File: src/rtl/vga_ctrl_if.sv
// Pixel request / display bus between the VGA timing controller (master)
// and the picture generator plus display pins (slave).
interface vga_ctrl_if;
  logic [15:0] pix_data;
  logic [9:0]  pix_x;
  logic [9:0]  pix_y;
  logic        pix_data_req;
  logic        hsync;
  logic        vsync;
  logic        rgb_valid;
  logic [15:0] rgb;
  logic        frame_start;
  logic [7:0]  frame_cnt;

  modport master (
    input  pix_data,
    output pix_x, pix_y, pix_data_req, hsync, vsync,
           rgb_valid, rgb, frame_start, frame_cnt
  );

  modport slave (
    output pix_data,
    input  pix_x, pix_y, pix_data_req, hsync, vsync,
           rgb_valid, rgb, frame_start, frame_cnt
  );
endinterface

File: src/rtl/vga_ctrl.sv
// 640x480@60 VGA timing controller: scan counters, sync pulses, pixel request
// one clock ahead of display, and a one-stage pixel register feeding rgb.
module vga_ctrl #(
  parameter int   H_SYNC      = 96,
  parameter int   H_BACK      = 40,
  parameter int   H_LEFT      = 8,
  parameter int   H_VALID     = 640,
  parameter int   H_RIGHT     = 8,
  parameter int   H_FRONT     = 8,
  parameter int   V_SYNC      = 2,
  parameter int   V_BACK      = 25,
  parameter int   V_TOP       = 8,
  parameter int   V_VALID     = 480,
  parameter int   V_BOTTOM    = 8,
  parameter int   V_FRONT     = 2,
  parameter logic SYNC_ACTIVE = 1'b1
) (
  input  logic        vga_clk,
  input  logic        sys_rst_n,
  vga_ctrl_if.master  vga
);

  localparam int H_TOTAL = H_SYNC + H_BACK + H_LEFT + H_VALID + H_RIGHT + H_FRONT;
  localparam int V_TOTAL = V_SYNC + V_BACK + V_TOP + V_VALID + V_BOTTOM + V_FRONT;
  localparam int HA_I    = H_SYNC + H_BACK + H_LEFT;
  localparam int VA_I    = V_SYNC + V_BACK + V_TOP;

  localparam logic [9:0] HT_M1 = 10'(H_TOTAL - 1);
  localparam logic [9:0] VT_M1 = 10'(V_TOTAL - 1);
  localparam logic [9:0] HS    = 10'(H_SYNC);
  localparam logic [9:0] VS    = 10'(V_SYNC);
  localparam logic [9:0] HA    = 10'(HA_I);
  localparam logic [9:0] HA_M1 = 10'(HA_I - 1);
  localparam logic [9:0] HE    = 10'(HA_I + H_VALID);
  localparam logic [9:0] HE_M1 = 10'(HA_I + H_VALID - 1);
  localparam logic [9:0] VA    = 10'(VA_I);
  localparam logic [9:0] VE    = 10'(VA_I + V_VALID);

  logic [9:0]  cnt_h;
  logic [9:0]  cnt_v;
  logic [15:0] pix_reg;
  logic [7:0]  frame_cnt_q;
  logic        h_end;
  logic        v_end;
  logic        line_act;
  logic        req;
  logic        act;

  assign h_end    = (cnt_h == HT_M1);
  assign v_end    = (cnt_v == VT_M1);
  assign line_act = (cnt_v >= VA) && (cnt_v < VE);

  // Decodes are gated with reset so every output is at its idle value while
  // reset is held, even though the cleared counters point at the sync region.
  assign req = sys_rst_n && line_act && (cnt_h >= HA_M1) && (cnt_h < HE_M1);
  assign act = sys_rst_n && line_act && (cnt_h >= HA) && (cnt_h < HE);

  always_ff @(posedge vga_clk or negedge sys_rst_n) begin
    if (!sys_rst_n) begin
      cnt_h       <= '0;
      cnt_v       <= '0;
      frame_cnt_q <= '0;
    end else begin
      cnt_h <= h_end ? 10'd0 : cnt_h + 10'd1;
      if (h_end)
        cnt_v <= v_end ? 10'd0 : cnt_v + 10'd1;
      if (h_end && v_end)
        frame_cnt_q <= frame_cnt_q + 8'd1;
    end
  end

  // Pixel returned for the request of this cycle is shown next cycle.
  always_ff @(posedge vga_clk or negedge sys_rst_n) begin
    if (!sys_rst_n)
      pix_reg <= '0;
    else if (req)
      pix_reg <= vga.pix_data;
  end

  assign vga.hsync        = (sys_rst_n && (cnt_h < HS)) ? SYNC_ACTIVE : ~SYNC_ACTIVE;
  assign vga.vsync        = (sys_rst_n && (cnt_v < VS)) ? SYNC_ACTIVE : ~SYNC_ACTIVE;
  assign vga.pix_data_req = req;
  assign vga.pix_x        = req ? (cnt_h - HA_M1) : 10'h3FF;
  assign vga.pix_y        = req ? (cnt_v - VA) : 10'h3FF;
  assign vga.rgb_valid    = act;
  assign vga.rgb          = act ? pix_reg : 16'h0000;
  assign vga.frame_start  = sys_rst_n && (cnt_h == 10'd0) && (cnt_v == 10'd0);
  assign vga.frame_cnt    = frame_cnt_q;

endmodule

File: src/flat_wrapper.sv
// flat-port wrapper written by rule: the top's interface ports become plain ports
module vga_ctrl_flat 
#(
  parameter int   H_SYNC      = 96,
  parameter int   H_BACK      = 40,
  parameter int   H_LEFT      = 8,
  parameter int   H_VALID     = 640,
  parameter int   H_RIGHT     = 8,
  parameter int   H_FRONT     = 8,
  parameter int   V_SYNC      = 2,
  parameter int   V_BACK      = 25,
  parameter int   V_TOP       = 8,
  parameter int   V_VALID     = 480,
  parameter int   V_BOTTOM    = 8,
  parameter int   V_FRONT     = 2,
  parameter logic SYNC_ACTIVE = 1'b1
)
  (vga_clk, sys_rst_n, vga_pix_data, vga_pix_x, vga_pix_y, vga_pix_data_req, vga_hsync, vga_vsync, vga_rgb_valid, vga_rgb, vga_frame_start, vga_frame_cnt);
  vga_ctrl_if vga_i ();
  input  logic vga_clk;
  input  logic sys_rst_n;
  input wire logic [$bits(vga_i.pix_data)-1:0] vga_pix_data;
  output wire logic [$bits(vga_i.pix_x)-1:0] vga_pix_x;
  output wire logic [$bits(vga_i.pix_y)-1:0] vga_pix_y;
  output wire logic [$bits(vga_i.pix_data_req)-1:0] vga_pix_data_req;
  output wire logic [$bits(vga_i.hsync)-1:0] vga_hsync;
  output wire logic [$bits(vga_i.vsync)-1:0] vga_vsync;
  output wire logic [$bits(vga_i.rgb_valid)-1:0] vga_rgb_valid;
  output wire logic [$bits(vga_i.rgb)-1:0] vga_rgb;
  output wire logic [$bits(vga_i.frame_start)-1:0] vga_frame_start;
  output wire logic [$bits(vga_i.frame_cnt)-1:0] vga_frame_cnt;
  assign vga_i.pix_data = vga_pix_data;
  assign vga_pix_x = vga_i.pix_x;
  assign vga_pix_y = vga_i.pix_y;
  assign vga_pix_data_req = vga_i.pix_data_req;
  assign vga_hsync = vga_i.hsync;
  assign vga_vsync = vga_i.vsync;
  assign vga_rgb_valid = vga_i.rgb_valid;
  assign vga_rgb = vga_i.rgb;
  assign vga_frame_start = vga_i.frame_start;
  assign vga_frame_cnt = vga_i.frame_cnt;
  vga_ctrl #(.H_SYNC(H_SYNC), .H_BACK(H_BACK), .H_LEFT(H_LEFT), .H_VALID(H_VALID), .H_RIGHT(H_RIGHT), .H_FRONT(H_FRONT), .V_SYNC(V_SYNC), .V_BACK(V_BACK), .V_TOP(V_TOP), .V_VALID(V_VALID), .V_BOTTOM(V_BOTTOM), .V_FRONT(V_FRONT), .SYNC_ACTIVE(SYNC_ACTIVE)) u_core (.vga_clk(vga_clk), .sys_rst_n(sys_rst_n), .vga(vga_i));
endmodule
File: config.mk
export PLATFORM = ihp-sg13g2
export DESIGN_NAME = vga_ctrl_flat
export DESIGN_NICKNAME = d
export VERILOG_FILES = /design/src/rtl/vga_ctrl_if.sv /design/src/rtl/vga_ctrl.sv /design/src/flat_wrapper.sv
export SDC_FILE = /design/constraint.sdc
export NUM_CORES = 1
export LEC_CHECK = 0
export BUFFER_PORTS_ARGS = -buffer_cell sg13g2_buf_4
export CAP_MARGIN = 15
export CORE_ASPECT_RATIO = 1.5
export CORE_MARGIN = 22
export CORE_UTILIZATION = 54
export DETAILED_ROUTE_END_ITERATION = 16
export PLACE_DENSITY = 0.82
export RECOVER_POWER = 25
export SYNTH_ARGS = -nofsm -noshare
export SYNTH_HDL_FRONTEND = slang
export SYNTH_SLANG_ARGS = --single-unit
File: constraint.sdc
create_clock -name vga_clk -period 1.9 [get_ports vga_clk]
set_input_delay 0.285 -clock vga_clk [delete_from_list [all_inputs] [get_ports vga_clk]]
set_output_delay 0.285 -clock vga_clk [all_outputs]
set_load 0.1 [all_outputs]
File: ihp-sg13g2_excerpts/config.mk
# Excerpt of ihp-sg13g2/config.mk
# The design's config.mk overrides what is set with ?=.
export DONT_USE_CELLS += \
sg13g2_lgcp_1 \
sg13g2_sighold \
sg13g2_slgcp_1 \
sg13g2_dfrbp_2
export IO_PLACER_V ?= Metal2
export IO_PLACER_H ?= Metal3
export CORE_MARGIN ?= 17.5
export PLACE_DENSITY ?= 0.65
export MIN_ROUTING_LAYER    ?= Metal2
export MAX_ROUTING_LAYER    ?= Metal5
File: ihp-sg13g2_excerpts/tech.lef
# Excerpt of ihp-sg13g2/lef/sg13g2_tech.lef
LAYER Metal1
  TYPE ROUTING ;
  DIRECTION HORIZONTAL ;
  PITCH 0.42 ;
  WIDTH 0.16 ;
END Metal1
LAYER Metal2
  TYPE ROUTING ;
  DIRECTION VERTICAL ;
  PITCH 0.48 ;
  WIDTH 0.20 ;
END Metal2
LAYER Metal3
  TYPE ROUTING ;
  DIRECTION HORIZONTAL ;
  PITCH 0.42 ;
  WIDTH 0.20 ;
END Metal3
LAYER Metal4
  TYPE ROUTING ;
  DIRECTION VERTICAL ;
  PITCH 0.48 ;
  WIDTH 0.20 ;
END Metal4
LAYER Metal5
  TYPE ROUTING ;
  DIRECTION HORIZONTAL ;
  PITCH 0.42 ;
  WIDTH 0.20 ;
END Metal5
# Excerpt of ihp-sg13g2/lef/sg13g2_stdcell.lef
SITE CoreSite
  CLASS CORE ;
  SIZE 0.48 BY 3.78 ;
END CoreSite
File: ihp-sg13g2_excerpts/setRC.tcl
# Excerpt of ihp-sg13g2/setRC.tcl
# kohm/um and pF/um, for estimates until the routed wires are extracted.
set_layer_rc -layer Metal2 -resistance 2.53519E-03 -capacitance 1.69121E-04
set_layer_rc -layer Metal3 -resistance 1.54329E-03 -capacitance 1.82832E-04
set_layer_rc -layer Metal4 -resistance 6.31424E-04 -capacitance 1.66454E-04
set_layer_rc -layer Metal5 -resistance 6.84051E-04 -capacitance 8.57431E-05
set_wire_rc -signal -resistance 2.07259E-03 -capacitance 1.73072E-04
set_wire_rc -clock -resistance 2.48603E-03 -capacitance 1.44812E-04
File: ihp-sg13g2_excerpts/cells.lib
/* Parts of the Liberty data used for synthesis and timing (excerpt, values as in the source).
   Cells: for some kinds of gate, the type with the most instances after synthesis of run 1. Some
   cells of the worst setup path after layout of run 1 are included. Delay tables are given for some
   arcs of that path, cut to the rows and columns near its slews and loads. Of an arc's conditions,
   only those that set its delay on the path are kept. Other cells, attributes and tables are
   omitted. */
/* ihp-sg13g2/lib/sg13g2_stdcell_typ_1p20V_25C.lib */
library (sg13g2_stdcell_typ_1p20V_25C) {
  delay_model : table_lookup;
  capacitive_load_unit (1,pf);
  leakage_power_unit : "1pW";
  time_unit : "1ns";
  voltage_unit : "1V";
  input_threshold_pct_fall : 50;
  input_threshold_pct_rise : 50;
  nom_temperature : 25;
  nom_voltage : 1.2;
  output_threshold_pct_fall : 50;
  output_threshold_pct_rise : 50;
  slew_lower_threshold_pct_fall : 20;
  slew_lower_threshold_pct_rise : 20;
  slew_upper_threshold_pct_fall : 80;
  slew_upper_threshold_pct_rise : 80;
  operating_conditions (sg13g2_stdcell_typ_1p20V_25C) {
    process : 1;
    temperature : 25;
    voltage : 1.2;
  }
  lu_table_template (TIMING_DELAY_7x7ds1) {
    variable_1 : input_net_transition;
    variable_2 : total_output_net_capacitance;
  }
  cell (sg13g2_a21oi_1) {
    area : 9.072;
    pin (Y) {
      direction : "output";
      function : "!((A1*A2)+B1)";
      timing () {
        related_pin : "A2";
        timing_sense : negative_unate;
        timing_type : combinational;
        cell_rise (TIMING_DELAY_7x7ds1) {
          index_1 ("0.0186, 0.0966");
          index_2 ("0.001, 0.0234");
          values ( \
            "0.0549455, 0.186451", \
            "0.0831245, 0.219637" \
          );
        }
      }
    }
    pin (A1) {
      direction : "input";
      capacitance : 0.00301392;
    }
    pin (A2) {
      direction : "input";
      capacitance : 0.00304949;
    }
    pin (B1) {
      direction : "input";
      capacitance : 0.00287829;
    }
  }
  cell (sg13g2_and2_1) {
    area : 9.072;
    cell_leakage_power : 137.61;
    pin (X) {
      direction : "output";
      function : "(A*B)";
    }
    pin (A) {
      direction : "input";
      capacitance : 0.00254256;
    }
    pin (B) {
      direction : "input";
      capacitance : 0.00253612;
    }
  }
  cell (sg13g2_buf_4) {
    area : 14.5152;
    pin (X) {
      direction : "output";
      function : "A";
      timing () {
        related_pin : "A";
        timing_sense : positive_unate;
        timing_type : combinational;
        cell_fall (TIMING_DELAY_7x7ds1) {
          index_1 ("0.0186, 0.0966, 0.174");
          index_2 ("0.0936, 0.156");
          values ( \
            "0.126646, 0.162059", \
            "0.165055, 0.200625", \
            "0.191821, 0.227359" \
          );
        }
      }
    }
    pin (A) {
      direction : "input";
      capacitance : 0.00370215;
    }
  }
  cell (sg13g2_dfrbpq_1) {
    area : 48.9888;
    cell_leakage_power : 510.516;
    pin (Q) {
      direction : "output";
      function : "IQ";
    }
    pin (CLK) {
      direction : "input";
      capacitance : 0.00276968;
    }
    pin (D) {
      direction : "input";
      capacitance : 0.00141962;
    }
    pin (RESET_B) {
      direction : "input";
      capacitance : 0.00508666;
    }
    ff (IQ,IQN) {
      clear : "RESET_B'";
      clocked_on : "CLK";
      next_state : "D";
    }
  }
  cell (sg13g2_dfrbpq_2) {
    area : 50.8032;
    pin (Q) {
      direction : "output";
      function : "IQ";
      timing () {
        related_pin : "CLK";
        timing_sense : non_unate;
        timing_type : rising_edge;
        cell_fall (TIMING_DELAY_7x7ds1) {
          index_1 ("0.0186, 0.0966, 0.174");
          index_2 ("0.001, 0.0468");
          values ( \
            "0.166796, 0.229169", \
            "0.204373, 0.266674", \
            "0.229688, 0.291984" \
          );
        }
      }
    }
    pin (CLK) {
      direction : "input";
      capacitance : 0.00277906;
    }
    pin (D) {
      direction : "input";
      capacitance : 0.00142328;
    }
    pin (RESET_B) {
      direction : "input";
      capacitance : 0.00513072;
    }
    ff (IQ,IQN) {
      clear : "RESET_B'";
      clocked_on : "CLK";
      next_state : "D";
    }
  }
  cell (sg13g2_nand2_1) {
    area : 7.2576;
    cell_leakage_power : 81.2456;
    pin (Y) {
      direction : "output";
      function : "!(A*B)";
    }
    pin (A) {
      direction : "input";
      capacitance : 0.00288593;
    }
    pin (B) {
      direction : "input";
      capacitance : 0.00297812;
    }
  }
  cell (sg13g2_nand3_1) {
    area : 9.072;
    pin (Y) {
      direction : "output";
      function : "!(A*B*C)";
      timing () {
        related_pin : "B";
        timing_sense : negative_unate;
        timing_type : combinational;
        cell_fall (TIMING_DELAY_7x7ds1) {
          index_1 ("0.0186, 0.0966");
          index_2 ("0.001, 0.0234");
          values ( \
            "0.0533148, 0.188643", \
            "0.0793009, 0.223065" \
          );
        }
      }
    }
    pin (A) {
      direction : "input";
      capacitance : 0.00287977;
    }
    pin (B) {
      direction : "input";
      capacitance : 0.00300949;
    }
    pin (C) {
      direction : "input";
      capacitance : 0.00297917;
    }
  }
  cell (sg13g2_or4_1) {
    area : 14.5152;
    pin (X) {
      direction : "output";
      function : "(A+B+C+D)";
      timing () {
        related_pin : "A";
        timing_sense : positive_unate;
        timing_type : combinational;
        cell_fall (TIMING_DELAY_7x7ds1) {
          index_1 ("0.0186, 0.0966");
          index_2 ("0.001, 0.0234");
          values ( \
            "0.186325, 0.273292", \
            "0.21251, 0.299456" \
          );
        }
      }
    }
    pin (A) {
      direction : "input";
      capacitance : 0.00258785;
    }
    pin (B) {
      direction : "input";
      capacitance : 0.00249715;
    }
    pin (C) {
      direction : "input";
      capacitance : 0.00246439;
    }
    pin (D) {
      direction : "input";
      capacitance : 0.00238229;
    }
  }
  cell (sg13g2_xnor2_1) {
    area : 14.5152;
    pin (Y) {
      direction : "output";
      function : "!(A^B)";
      timing () {
        related_pin : "B";
        timing_sense : positive_unate;
        timing_type : combinational;
        when : "A";
        cell_rise (TIMING_DELAY_7x7ds1) {
          index_1 ("0.0966, 0.174");
          index_2 ("0.001, 0.0234, 0.039");
          values ( \
            "0.100331, 0.168662, 0.211868", \
            "0.121679, 0.190904, 0.234317" \
          );
        }
      }
    }
    pin (A) {
      direction : "input";
      capacitance : 0.00562179;
    }
    pin (B) {
      direction : "input";
      capacitance : 0.00508831;
    }
  }
}
# Yosys cells after proc, flatten, opt, wreduce, memory -nomap -nowiden
# Cells that the tools add are included.
# word_totals
input_bits,18
ff_bits,44
word_cells,39
out_inout_bits,49
# classes
eq_ne,2
mux,7
magnitude_cmp,8
n_addsub,5
n_reduce_logical,13
# ops
op,n
$mux W10,4
$lt A10 B10 Y1 const B,3
$add A10 B1 Y10 const B,2
$eq A10 B10 Y1 const B,2
$ge A10 B8 Y1 const B,2
$logic_not A10 Y1,2
$mux W16,1
$logic_and A1 B1 Y1,11
$ge A10 B6 Y1 const B,1
$lt A10 B2 Y1 const B,1
$lt A10 B7 Y1 const B,1
$sub A10 B6 Y10 const B,1
$sub A10 B8 Y10 const B,1
$add A8 B1 Y8 const B,1
$mux W1,2

# Longest topological paths before layout
# Gate-level depths: netlist of run 1.
# depth
ltp_word,6
ltp_mapped,7

# Worst setup path before layout of run 1
# OpenSTA, ideal clock, no wires.
# synth_path
kind,register -> output
from,register u_core.cnt_v[3]
to,output vga_frame_start
t_required_ns,1.615
t_arrival_ns,2.118
n_path_buf,1
stages_incl_launch_ff,6
slack_ns,-0.503
cell_sequence,dfrbpq_1 buf_1 nor2_1 nand3_1 nor3_1 and4_1
# synth_between
elab_chain_cells,2
# synth_rtl
item,line,rtl
"start, declared",vga_ctrl.sv:40,logic [9:0] cnt_v;
"start signal, assigned",vga_ctrl.sv:66,cnt_v <= v_end ? 10'd0 : cnt_v + 10'd1;
$logic_not A10 Y1,vga_ctrl.sv:87,assign vga.frame_start = sys_rst_n && (cnt_h == 10'd0) && (cnt_v == 10'd0);
$logic_and A1 B1 Y1,vga_ctrl.sv:87,
"end, declared",flat_wrapper.sv:30,output wire logic [$bits(vga_i.frame_start)-1:0] vga_frame_start;
# Every way passes these cells.

# Worst setup path after layout of run 1
# layout_path
from,register u_core.cnt_v[0]
to,output vga_pix_y[8]
# layout_between
elab_chain_cells,6
# layout_rtl
item,line,rtl
$ge A10 B6 Y1 or $lt A10 B10 Y1 (tied branches),vga_ctrl.sv:51,assign line_act = (cnt_v >= VA) && (cnt_v < VE);
$logic_and A1 B1 Y1,vga_ctrl.sv:51,
$logic_and A1 B1 Y1 (3 in series),vga_ctrl.sv:55,assign req = sys_rst_n && line_act && (cnt_h >= HA_M1) && (cnt_h < HE_M1);
$mux W10 (*),vga_ctrl.sv:84,assign vga.pix_y = req ? (cnt_v - VA) : 10'h3FF;
"end, declared",flat_wrapper.sv:24,output wire logic [$bits(vga_i.pix_y)-1:0] vga_pix_y;
# Every way passes the cells marked *; elsewhere a longest branch is shown, timed or not.

# Cells and area after synthesis of run 1, for the excerpt's cell types
# synth_cell_usage
cell,n,total_area_um2
dfrbpq_1,44,2155.5
and2_1,25,226.8
nand2_1,24,174.2
xnor2_1,20,290.3
nand3_1,11,99.8
a21oi_1,7,63.5
or4_1,3,43.5
buf_4,1,14.5
types not in the excerpt (21),117,1317.2
all cells,252,4385.3

# Cell delays on the worst setup path of the routed design of run 1
# Extracted parasitics: loads include the wires, and delays are computed at the effective capacitance, not at the whole load.
# layout_path_start
kind,register -> output
launch_clock_arrival_ns,0.2300
# layout_arcs
cell,pins,edges,wire_delay_in_ns,input_slew_ns,fanout,output_load_pF,arc_delay_ns
dfrbpq_2,CLK to Q,rise to fall,0.0000,0.0465,8,0.0349,0.2259
and2_1,B to X,fall to fall,0.0006,0.0661,3,0.0137,0.1156
buf_2,A to X,fall to fall,0.0000,0.0521,8,0.0388,0.1276
or4_1,A to X,fall to fall,0.0003,0.0718,4,0.0155,0.2603
a21oi_1,A2 to Y,fall to rise,0.0001,0.0827,2,0.0142,0.1582
xnor2_1,B to Y,rise to rise,0.0002,0.1419,1,0.0035,0.1205
nand3_1,B to Y,rise to fall,0.0000,0.0783,1,0.0084,0.1197
buf_4,A to X,fall to fall,0.0001,0.1028,1,0.1068,0.1734
# layout_capture
t_arrival_ns,1.5347
t_required_ns,1.6150
slack_ns,0.0803

==> results of run 1 <==
## power breakdown
group	switching, mW	total (mW)	internal [mW]
sequential	0.00585	1.26	1.26
clock	0.214	0.412	0.198
combinational	0.0285	0.0569	0.0284
## layout make-up
class	count	area (um^2)
Fill cell	384	2340
Sequential cell	44	2170
Multi-Input combinational cell	184	2100
Timing Repair Buffer	100	1220
Clock buffer	12	152
Inverter	8	43.5
Clock inverter	4	21.8
## routing by layer
layer	global-route usage, %	part of all wire (%)
Metal5	0	0
Metal2	22.7	62
Metal4	0.212	4.3
Metal3	8.14	33
## layout by cell type (no fill, tap or decap), types with 10 or more instances in the layout
cell / instances
buf_4: 71
dfrbpq_1: 36
buf_1: 34
and2_1: 25
xnor2_1: 20
nand2_1: 19
mux2_1: 18
inv_1: 12
nor2_1: 12
nand3_1: 11
o21ai_1: 10
## worst min path at each step
| stage | from | to | cells after the start |
|---|---|---|---|
| CTS | vga_pix_data[1] | u_core.pix_reg[1]$_DFFE_PN0P_ | 2 |
| detailed placement | u_core.vga.frame_cnt[7]$_DFFE_PN0P_ | u_core.vga.frame_cnt[7]$_DFFE_PN0P_ | 1 |
| floorplan | u_core.cnt_h[0]$_DFF_PN0_ | u_core.cnt_h[0]$_DFF_PN0_ | 1 |
| global placement | u_core.vga.frame_cnt[7]$_DFFE_PN0P_ | u_core.vga.frame_cnt[7]$_DFFE_PN0P_ | 1 |
| global route | vga_pix_data[1] | u_core.pix_reg[1]$_DFFE_PN0P_ | 2 |
| finish | vga_pix_data[11] | u_core.pix_reg[11]$_DFFE_PN0P_ | 2 |
## critical path, cell delays in order (launching register included)
cell and delay [ns]:
dfrbpq_2 0.23, and2_1 0.12, buf_2 0.13, or4_1 0.26, a21oi_1 0.16, xnor2_1 0.12, nand3_1 0.12, buf_4 0.17
## kinds of logic (layout without fill, tap and decap cells)
| kind of cell | count (synthesis) | count (layout) |
|---|---|---|
| AND/OR/NAND/NOR | 118 | 118 |
| multiplexers | 18 | 18 |
| flip-flops | 44 | 44 |
| buffers and inverters | 24 | 124 |
| AO/OA/AOI/OAI | 21 | 21 |
| XOR/XNOR | 27 | 27 |
## metrics by stage
stage          util (%)  hold WS [ns]
2_1_floorplan         -         0.269
3_3_place_gp       67.7         0.274
3_5_place_dp       67.7         0.275
4_1_cts            70.4         0.235
5_1_grt            70.9         0.220
6_report           70.9         0.244
## what timing repair did
action / in CTS / in global routing
pin swaps: 2 / 3
hold buffers: 0 / 0
endpoints found under the setup margin: 15 / 33
resized for setup: 1 / 12
setup buffers: 4 / 4
==> metrics, run 1 <==
run status=complete, no violations; largest family of logic cells by synthesized area=simple AND/OR/NAND/NOR gates; post-synthesis sequential area ratio=49.2%; period utilisation layout=95.8%; total negative slack=0 ns; Root Driver=buf_4; syn_nets=270; TritonCTS clock tree=done; max-fanout violation count=0; RR Startpoint=u_core.cnt_v[6]$_DFFE_PN0P_; die width=118 um; via count=2,070; CP Data Required Time=1.62 ns; Yosys warnings=1; H-tree levels=3; crit path kind=flop to output pin; initial antenna violation count=0; die area=18,200 um^2; Initial Util=54.5%; flip-flop count of the largest register after layout=16; diode count=0; Post-DP HPWL=7400 um; pin count of the biggest net entering global routing=9; most numerous cell in the Yosys netlist=dfrbpq_1; Max Clk Rate=0.550 GHz; Leakage Power=184 nW; # DRC=0; CTS clk-pin slew, worst paths=0.05 ns; I/O Buffers=66; Chip Height=154 um; #FFs+latches synth=44; fin area=5710 um^2; P per Cell Area=303 nW/um^2; syn_area_per_cell=17.4 um^2; Core Rows=29; Metal3 WL=3080 um; pins over their slew limit=0; via/cell ratio=5.88; clk_skew=0.00508 ns; simple-gate share of the synthesized area=25.7%; Synth Instances=252; leading post-synthesis cells by cell area=dfrbpq_1 (49%), mux2_1 (7.4%), xnor2_1 (6.6%); Worst Hold Class=primary input to flop; Metal2 WL=5790 um; Worst-Skew Late Latency=0.23 ns; fin worst setup slack=0.0803 ns; Worst Setup Start Kind=flop; drt pass-1 iters=4; arrival time at the worst endpoint=1.53 ns; DR WL/cell=26.3 um; gr ovfl total=0; Longest Clk Path Bufs=2; Setup-failing EPs final=0; pin slew with the least headroom to its limit=0.441 ns; compound-gate portion of the synthesized area=4.59%; R2R Path End=u_core.pix_reg[12]$_DFFE_PN0P_; Taps Inserted=0; Max FO, Critical Path=8; worst slack, placed=0.126 ns; vias in the first global route=1,983; top cell type's share of synthesized area=49.2%; Inst Count DP=328; unrepaired setup endpoints after global routing=yes; placed inst area=5450 um^2; Post-Synthesis Cell Area=4390 um^2; DRT Wirelength=9270 um; fraction of layout cells with a size suffix above 1=28.4%; DR iter-0 viols=167; Metal4 wire len=402 um; core area=8050 um^2; xor/xnor share of the synthesized area=8.94%; crit path to=vga_pix_y[8]; synthesis-to-layout area growth=30.2%; fin cells=352; Tot GR Track Use=7.25%; nets=365; top cells by count, synth=dfrbpq_1 (44), and2_1 (25), nand2_1 (24), xnor2_1 (20), mux2_1 (18); worst reg2reg path depth=9; power consumption=1.73 mW; Ports=67; clk sinks=44; Yosys cell types=29; placer congestion estimate=0.514; number of max-cap violations=0; fin crit period=1.82 ns; IR drop worst, VDD=5.80 mV; multiplexer share of the synthesized area=7.45%; flop2flop setup slack=0.26 ns; Post-synth top flop=dfrbpq_1; Post-DRT Antenna Nets=0; Critical Path End Type=output pin; Final Hold Vio Count=0; first-pass GRT wire length=14,300 um; Yosys top cell by area=dfrbpq_1; Worst setup startpoint=u_core.cnt_v[0]$_DFFE_PN0P_; Slew headroom=82.4%; Num CTS Buffers=9
Note: power is estimated with default switching activity, not from simulation.
==> run 2: changes to the inputs <==
CORE_UTILIZATION = 49   (was 54)
PLACE_DENSITY = 0.78   (was 0.82)
clock period = 1.55 ns   (was 1.9 ns; I/O delays follow)
==> run 2 against run 1 <==
The run now ends with negative setup slack unresolved. Total power increased by 23%. First-iteration DRC count decreased by 6.0%. Clock power increased by 23%. Combinational power increased by 27%. Cell count increased by 9.9%. Critical path type unchanged. Sequential power increased by 23%. Core utilization increased by 6.7 points. Register-to-register slack got worse by 0.26 ns. Worst hold slack got worse by 0.055 ns. Clock skew increased by 0.0018 ns. Die area increased by 6.8%. Cell area increased by 18%.
==> metrics, run 2 (synthesis results as in run 1) <==
run status=finished with violations; violated checks=negative setup slack; drt pass-1 iters=4; P per Cell Area=315 nW/um^2; clk sinks=44; die width=121 um; pin slew with the least headroom to its limit=0.256 ns; total negative slack=-4.37 ns; Inst Count DP=352; initial antenna violation count=0; CP Data Required Time=1.32 ns; # DRC=0; pin count of the biggest net entering global routing=9; DR WL/cell=28.2 um; Chip Height=160 um; Ports=67; Worst Setup Start Kind=flop; Leakage Power=196 nW; via count=2,307; crit path kind=flop to output pin; DRT Wirelength=10,900 um; max-fanout violation count=0; Post-DP HPWL=7780 um; Critical Path End Type=output pin; H-tree levels=3; Post-DRT Antenna Nets=0; gr ovfl total=0; core area=8710 um^2; Root Driver=buf_4; Num CTS Buffers=9; Tot GR Track Use=7.33%; number of max-cap violations=0; slowest cell delay on critical path=0.20 ns; Worst Hold Class=primary input to flop; vias in the first global route=2,188; fin crit period=1.72 ns; synthesis-to-layout area growth=54.2%; multi-input logic area=2170 um^2; fin worst setup slack=-0.172 ns; CTS Hold Bufs=0; fraction of layout cells with a size suffix above 1=39.8%; Max Clk Rate=0.581 GHz; via/cell ratio=5.96; diode count=0; Taps Inserted=0; arrival time at the worst endpoint=1.49 ns; fillers=340; Slew headroom=89.8%; Core Rows=30; CP dominant cell by count=buf_2; Final Hold Vio Count=0; fin cells=387; Setup-failing EPs final=37; Longest Clk Path Bufs=2; most frequent cells in the layout=buf_4 (44), buf_1 (42), buf_8 (40), dfrbpq_1 (30), xnor2_1 (20); clk_skew=0.00686 ns; DR iter-0 viols=157; period utilisation layout=111%; Worst-Skew Late Latency=0.23 ns; pins over their slew limit=0; placer congestion estimate=0.509; sequential cell area=2180 um^2; Initial Util=50.4%; CP max stage cell=dfrbpq_2; nets=400; die area=19,400 um^2; worst-path cell chain=buf_2 -> or3_1 -> o21ai_1 -> and2_1 -> nor4_2 -> buf_4 -> buf_2 -> buf_8 -> inv_8 -> buf_16; worst slack, placed=0.0406 ns; TritonCTS clock tree=done; IR drop worst, VDD=3.89 mV; CTS clk-pin slew, worst paths=0.05 ns; flip-flop count of the largest register after layout=16; first-pass GRT wire length=15,200 um; Max FO, Critical Path=7; I/O Buffers=66; unrepaired setup endpoints after global routing=yes; most common cell after layout, fill and taps aside=buf_4
-- run 2: cell types whose count changed in the layout (fill, tap and decap cells not counted), sizes merged --
| cell | before | now |
|---|---|---|
| buf | 112 | 147 |
-- run 2: routing by layer --
layer | part of all wire [%] | up-vias | routed length, um | global-route usage, %
Metal1 | - | 1163 | - | -
Metal2 | 63 | 1065 | 6910 | 22.1
Metal3 | 32 | 79 | 3540 | 8.74
Metal4 | 4.3 | 0 | 475 | 0
Metal5 | 0 | - | 0 | 0
-- run 2: final cells by class --
type	count	area share, %
Sequential cell	44	32.3
Clock buffer	12	2.25
Multi-Input combinational cell	184	32.1
Timing Repair Buffer	135	32.2
Inverter	8	0.832
Clock inverter	4	0.322
-- run 2: final timing paths --
check | start | end | slack (ns) | depth (start not counted)
max reg2reg | u_core.cnt_h[4]$_DFF_PN0_ | u_core.pix_reg[1]$_DFFE_PN0P_ | 0 | 10
max in group asynchronous | sys_rst_n | u_core.pix_reg[6]$_DFFE_PN0P_ | 0.48 | 4
min | vga_pix_data[9] | u_core.pix_reg[9]$_DFFE_PN0P_ | 0.19 | 2
min reg2reg | u_core.vga.frame_cnt[5]$_DFFE_PN0P_ | u_core.vga.frame_cnt[5]$_DFFE_PN0P_ | 0.29 | 1
max | u_core.cnt_h[4]$_DFF_PN0_ | vga_pix_y[9] | -0.17 | 10
min in group asynchronous | sys_rst_n | u_core.cnt_h[4]$_DFF_PN0_ | 0.31 | 1
-- run 2: critical path: cells and delay by family, from the launching register on --
family                 cells  cell delay [ns]
buffers and inverters      6             0.56
and+or+nand+nor            3             0.41
DFF                        1             0.20
AOI/OAI and AO/OA          1             0.08
-- run 2: metrics by stage --
stage	total power, mW	utilization [%]	hold WS [ns]	area [um^2]
floorplan	1.59	-	0.275	4530
global placement	1.64	65.5	0.277	5700
detailed placement	1.64	65.5	0.292	5700
CTS	2.13	73.7	0.175	6420
global route	2.18	77.6	0.160	6760
finish	2.13	77.6	0.189	6760
-- run 2: report_power, final --
part	total (mW)	internal, mW	switching (mW)
clock	0.505	0.243	0.262
sequential	1.55	1.54	0.00787
combinational	0.0723	0.0351	0.0371
total	2.13	1.82	0.307
-- run 2: what timing repair did --
item | CTS | global route
endpoints found under the setup margin | 39 | 51
pin swaps | 10 | 11
setup buffers | 11 | 8
gates resized for setup | 62 | 37
==> run 3: changes to the inputs <==
ABC_AREA = 1   (was not set)
==> run 3 against run 2 <==
The run still ends with negative setup slack unresolved. Highest routed layer unchanged. Critical endpoint is now vga_pix_x[3]. Register-to-register slack lost 0.02 ns. Sequential share of layout area shrank 0.95 points. Global-route usage up 0.63 points. Critical path depth increased by 1.
==> metrics, run 3 <==
run status=finished with violations; violated checks=negative setup slack; Worst Setup Start Kind=flop; Chip Height=160 um; Num CTS Buffers=9; P per Cell Area=299 nW/um^2; top cells by count, synth=nand2_1 (89), dfrbpq_1 (44), inv_1 (30), nor2_1 (27), nand3_1 (24); sw frac=14.1%; worst-path cell chain=nand2_2 -> nor2_2 -> nand2_2 -> nand2_2 -> nand2_2 -> a21oi_2 -> nand2_2 -> inv_4 -> buf_16 -> nand2b_1 -> buf_8; nets=491; IR drop worst, VDD=3.85 mV; die width=122 um; period utilisation layout=109%; initial antenna violation count=0; post-synthesis sequential area ratio=48.7%; CTS clk-pin slew, worst paths=0.05 ns; clock power share=23.9%; Post-synth top flop=dfrbpq_1; R2R Path End=u_core.pix_reg[3]$_DFFE_PN0P_; placer congestion estimate=0.498; Critical Path End Type=output pin; Post-DP HPWL=8020 um; CP dominant cell by count=nand2_2; syn_nets=330; placed inst area=5710 um^2; vias in the first global route=2,500; Final Hold Vio Count=0; clk_skew=0.00550 ns; H-tree levels=3; via/cell ratio=5.85; gr ovfl total=0; Slew headroom=90.7%; Worst Hold Class=primary input to flop; fin crit period=1.69 ns; Max Clk Rate=0.590 GHz; Leakage Power=181 nW; Internal=1.78 mW; pins over their slew limit=0; fin worst setup slack=-0.144 ns; Worst setup startpoint=u_core.cnt_h[1]$_DFF_PN0_; leading post-synthesis cells by cell area=dfrbpq_1 (49%), nand2_1 (15%), nand3_1 (4.9%); WHS=0.169 ns; Post-DRT Antenna Nets=0; CP Data Required Time=1.32 ns; diode count=0; DR iter-0 viols=162; RR Startpoint=u_core.cnt_h[1]$_DFF_PN0_; CTS Hold Bufs=0; crit path kind=flop to output pin; Tot GR Track Use=7.96%; syn_area_per_cell=14.2 um^2; Post-Synthesis Cell Area=4420 um^2; Comb power frac=2.9%; fillers=343; Initial Util=50.5%; Max FO, Critical Path=8; fraction of layout cells with a size suffix above 1=36.5%; Synth Instances=312; Longest Clk Path Bufs=2; Yosys top cell by area=dfrbpq_1; DRT Wirelength=12,600 um; top cell type's share of synthesized area=48.7%; power consumption=2.08 mW; TritonCTS clock tree=done; Yosys cell types=26; drt pass-1 iters=4; crit path to=vga_pix_x[3]; most common cell after layout, fill and taps aside=buf_1; Core Rows=30; Metal4 wire len=1080 um; most numerous cell in the Yosys netlist=nand2_1; via count=2,791; I/O Buffers=66; arrival time at the worst endpoint=1.46 ns; worst slack, placed=-0.00146 ns; Metal2 WL=6940 um; # DRC=0; #FFs+latches synth=44; synthesis-to-layout area growth=57.1%; pin count of the biggest net entering global routing=9; core area=8760 um^2; Yosys warnings=1; sw power=292 uW; Reg power frac=73.3%; max-fanout violation count=0; Setup-failing EPs final=41; first-pass GRT wire length=16,900 um; DR WL/cell=26.4 um; slowest cell delay on critical path=0.20 ns; Ports=67; sequential cell area=2180 um^2; clk sinks=44; flip-flop count of the largest register after layout=16; most frequent cells in the layout=buf_1 (75), nand2_1 (64), buf_4 (41), buf_8 (39), dfrbpq_1 (33); pin slew with the least headroom to its limit=0.232 ns; Worst-Skew Late Latency=0.23 ns; worst reg2reg path depth=15; number of max-cap violations=0; Taps Inserted=0; CP max stage cell=dfrbpq_2; Metal3 WL=4580 um; unrepaired setup endpoints after global routing=yes; multi-input logic area=2240 um^2; Root Driver=buf_4; die area=19,500 um^2; flop2flop setup slack=-0.02 ns; fin area=6950 um^2
run 3: cell count changes after synthesis, moves of 5 or more:
| cell | change |
|---|---|
| nand3_1 | +13 |
| xnor2_1 | -10 |
| inv_1 | +22 |
| mux2_1 | -18 |
| buf_2 | -9 |
| and2_1 | -25 |
| nand2_2 | +5 |
| nand2_1 | +65 |
| nor2_1 | +15 |
| nor2b_1 | +21 |
run 3: critical path: cells and delay by family (launching register included):
| family | cells | cell delay [ns] |
|---|---|---|
| AOI/OAI and AO/OA | 1 | 0.16 |
| DFF | 1 | 0.20 |
| and+or+nand+nor | 7 | 0.58 |
| buffers and inverters | 3 | 0.28 |
run 3: power groups by stage:
stage / registers, mW / logic, mW / clock network [mW]
floorplan: 1.54 / 0.0118 / 0
global placement: 1.54 / 0.0576 / 0
detailed placement: 1.54 / 0.0579 / 0
CTS: 1.52 / 0.0590 / 0.506
global route: 1.52 / 0.0625 / 0.547
finish: 1.52 / 0.0592 / 0.495
run 3: cell type report:
class | count | share of cell area [%]
inverters | 31 | 2.77
repair buffers | 157 | 31.3
clock buffers | 11 | 2.09
clock inverters | 4 | 0.313
flip-flops and latches | 44 | 31.3
multi-input cells | 230 | 32.2
run 3: through the flow:
step	utilization [%]	setup TNS [ns]	std cells
2_1_floorplan	-	-3.76	312
3_3_place_gp	65.1	-0.00602	407
3_5_place_dp	65.1	-0.00146	407
4_1_cts	74.0	-1.13	452
5_1_grt	79.3	-7.32	477
6_report	79.3	-3.08	477
run 3: what timing repair did:
| item | 4_1_cts | 5_1_grt |
|---|---|---|
| resized for setup | 58 | 45 |
| pin swaps | 13 | 29 |
| setup buffers | 30 | 33 |
| endpoints found under the setup margin | 39 | 44 |
run 3: worst min-delay path by stage:
stage / startpoint / to / slack (ns) / depth (start not counted)
3_3_place_gp: u_core.pix_reg[1]$_DFFE_PN0P_ / u_core.pix_reg[1]$_DFFE_PN0P_ / 0.28 / 2
5_1_grt: vga_pix_data[14] / u_core.pix_reg[14]$_DFFE_PN0P_ / 0.14 / 3
6_report: vga_pix_data[14] / u_core.pix_reg[14]$_DFFE_PN0P_ / 0.17 / 3
3_5_place_dp: u_core.cnt_h[0]$_DFF_PN0_ / u_core.cnt_h[0]$_DFF_PN0_ / 0.28 / 1
2_1_floorplan: u_core.cnt_h[0]$_DFF_PN0_ / u_core.cnt_h[0]$_DFF_PN0_ / 0.26 / 1
4_1_cts: vga_pix_data[14] / u_core.pix_reg[14]$_DFFE_PN0P_ / 0.15 / 3
run 3: logic make-up (layout without fill, tap and decap cells):
kind of cell	count (synthesis)	after routing	synth area share, %
flops	44	44	48.7
buf+inv	38	203	5.58
xor+xnor	15	15	4.92
simple gates	200	200	37.5
compound gates	15	15	3.24
run 3: routing by layer:
| metal | global-route usage, % | up-vias | share of wire (%) |
|---|---|---|---|
| Metal5 | 0 | - | 0 |
| Metal4 | 0.0718 | 0 | 8.6 |
| Metal3 | 10.3 | 165 | 36 |
| Metal2 | 22.8 | 1272 | 55 |
| Metal1 | - | 1354 | - |
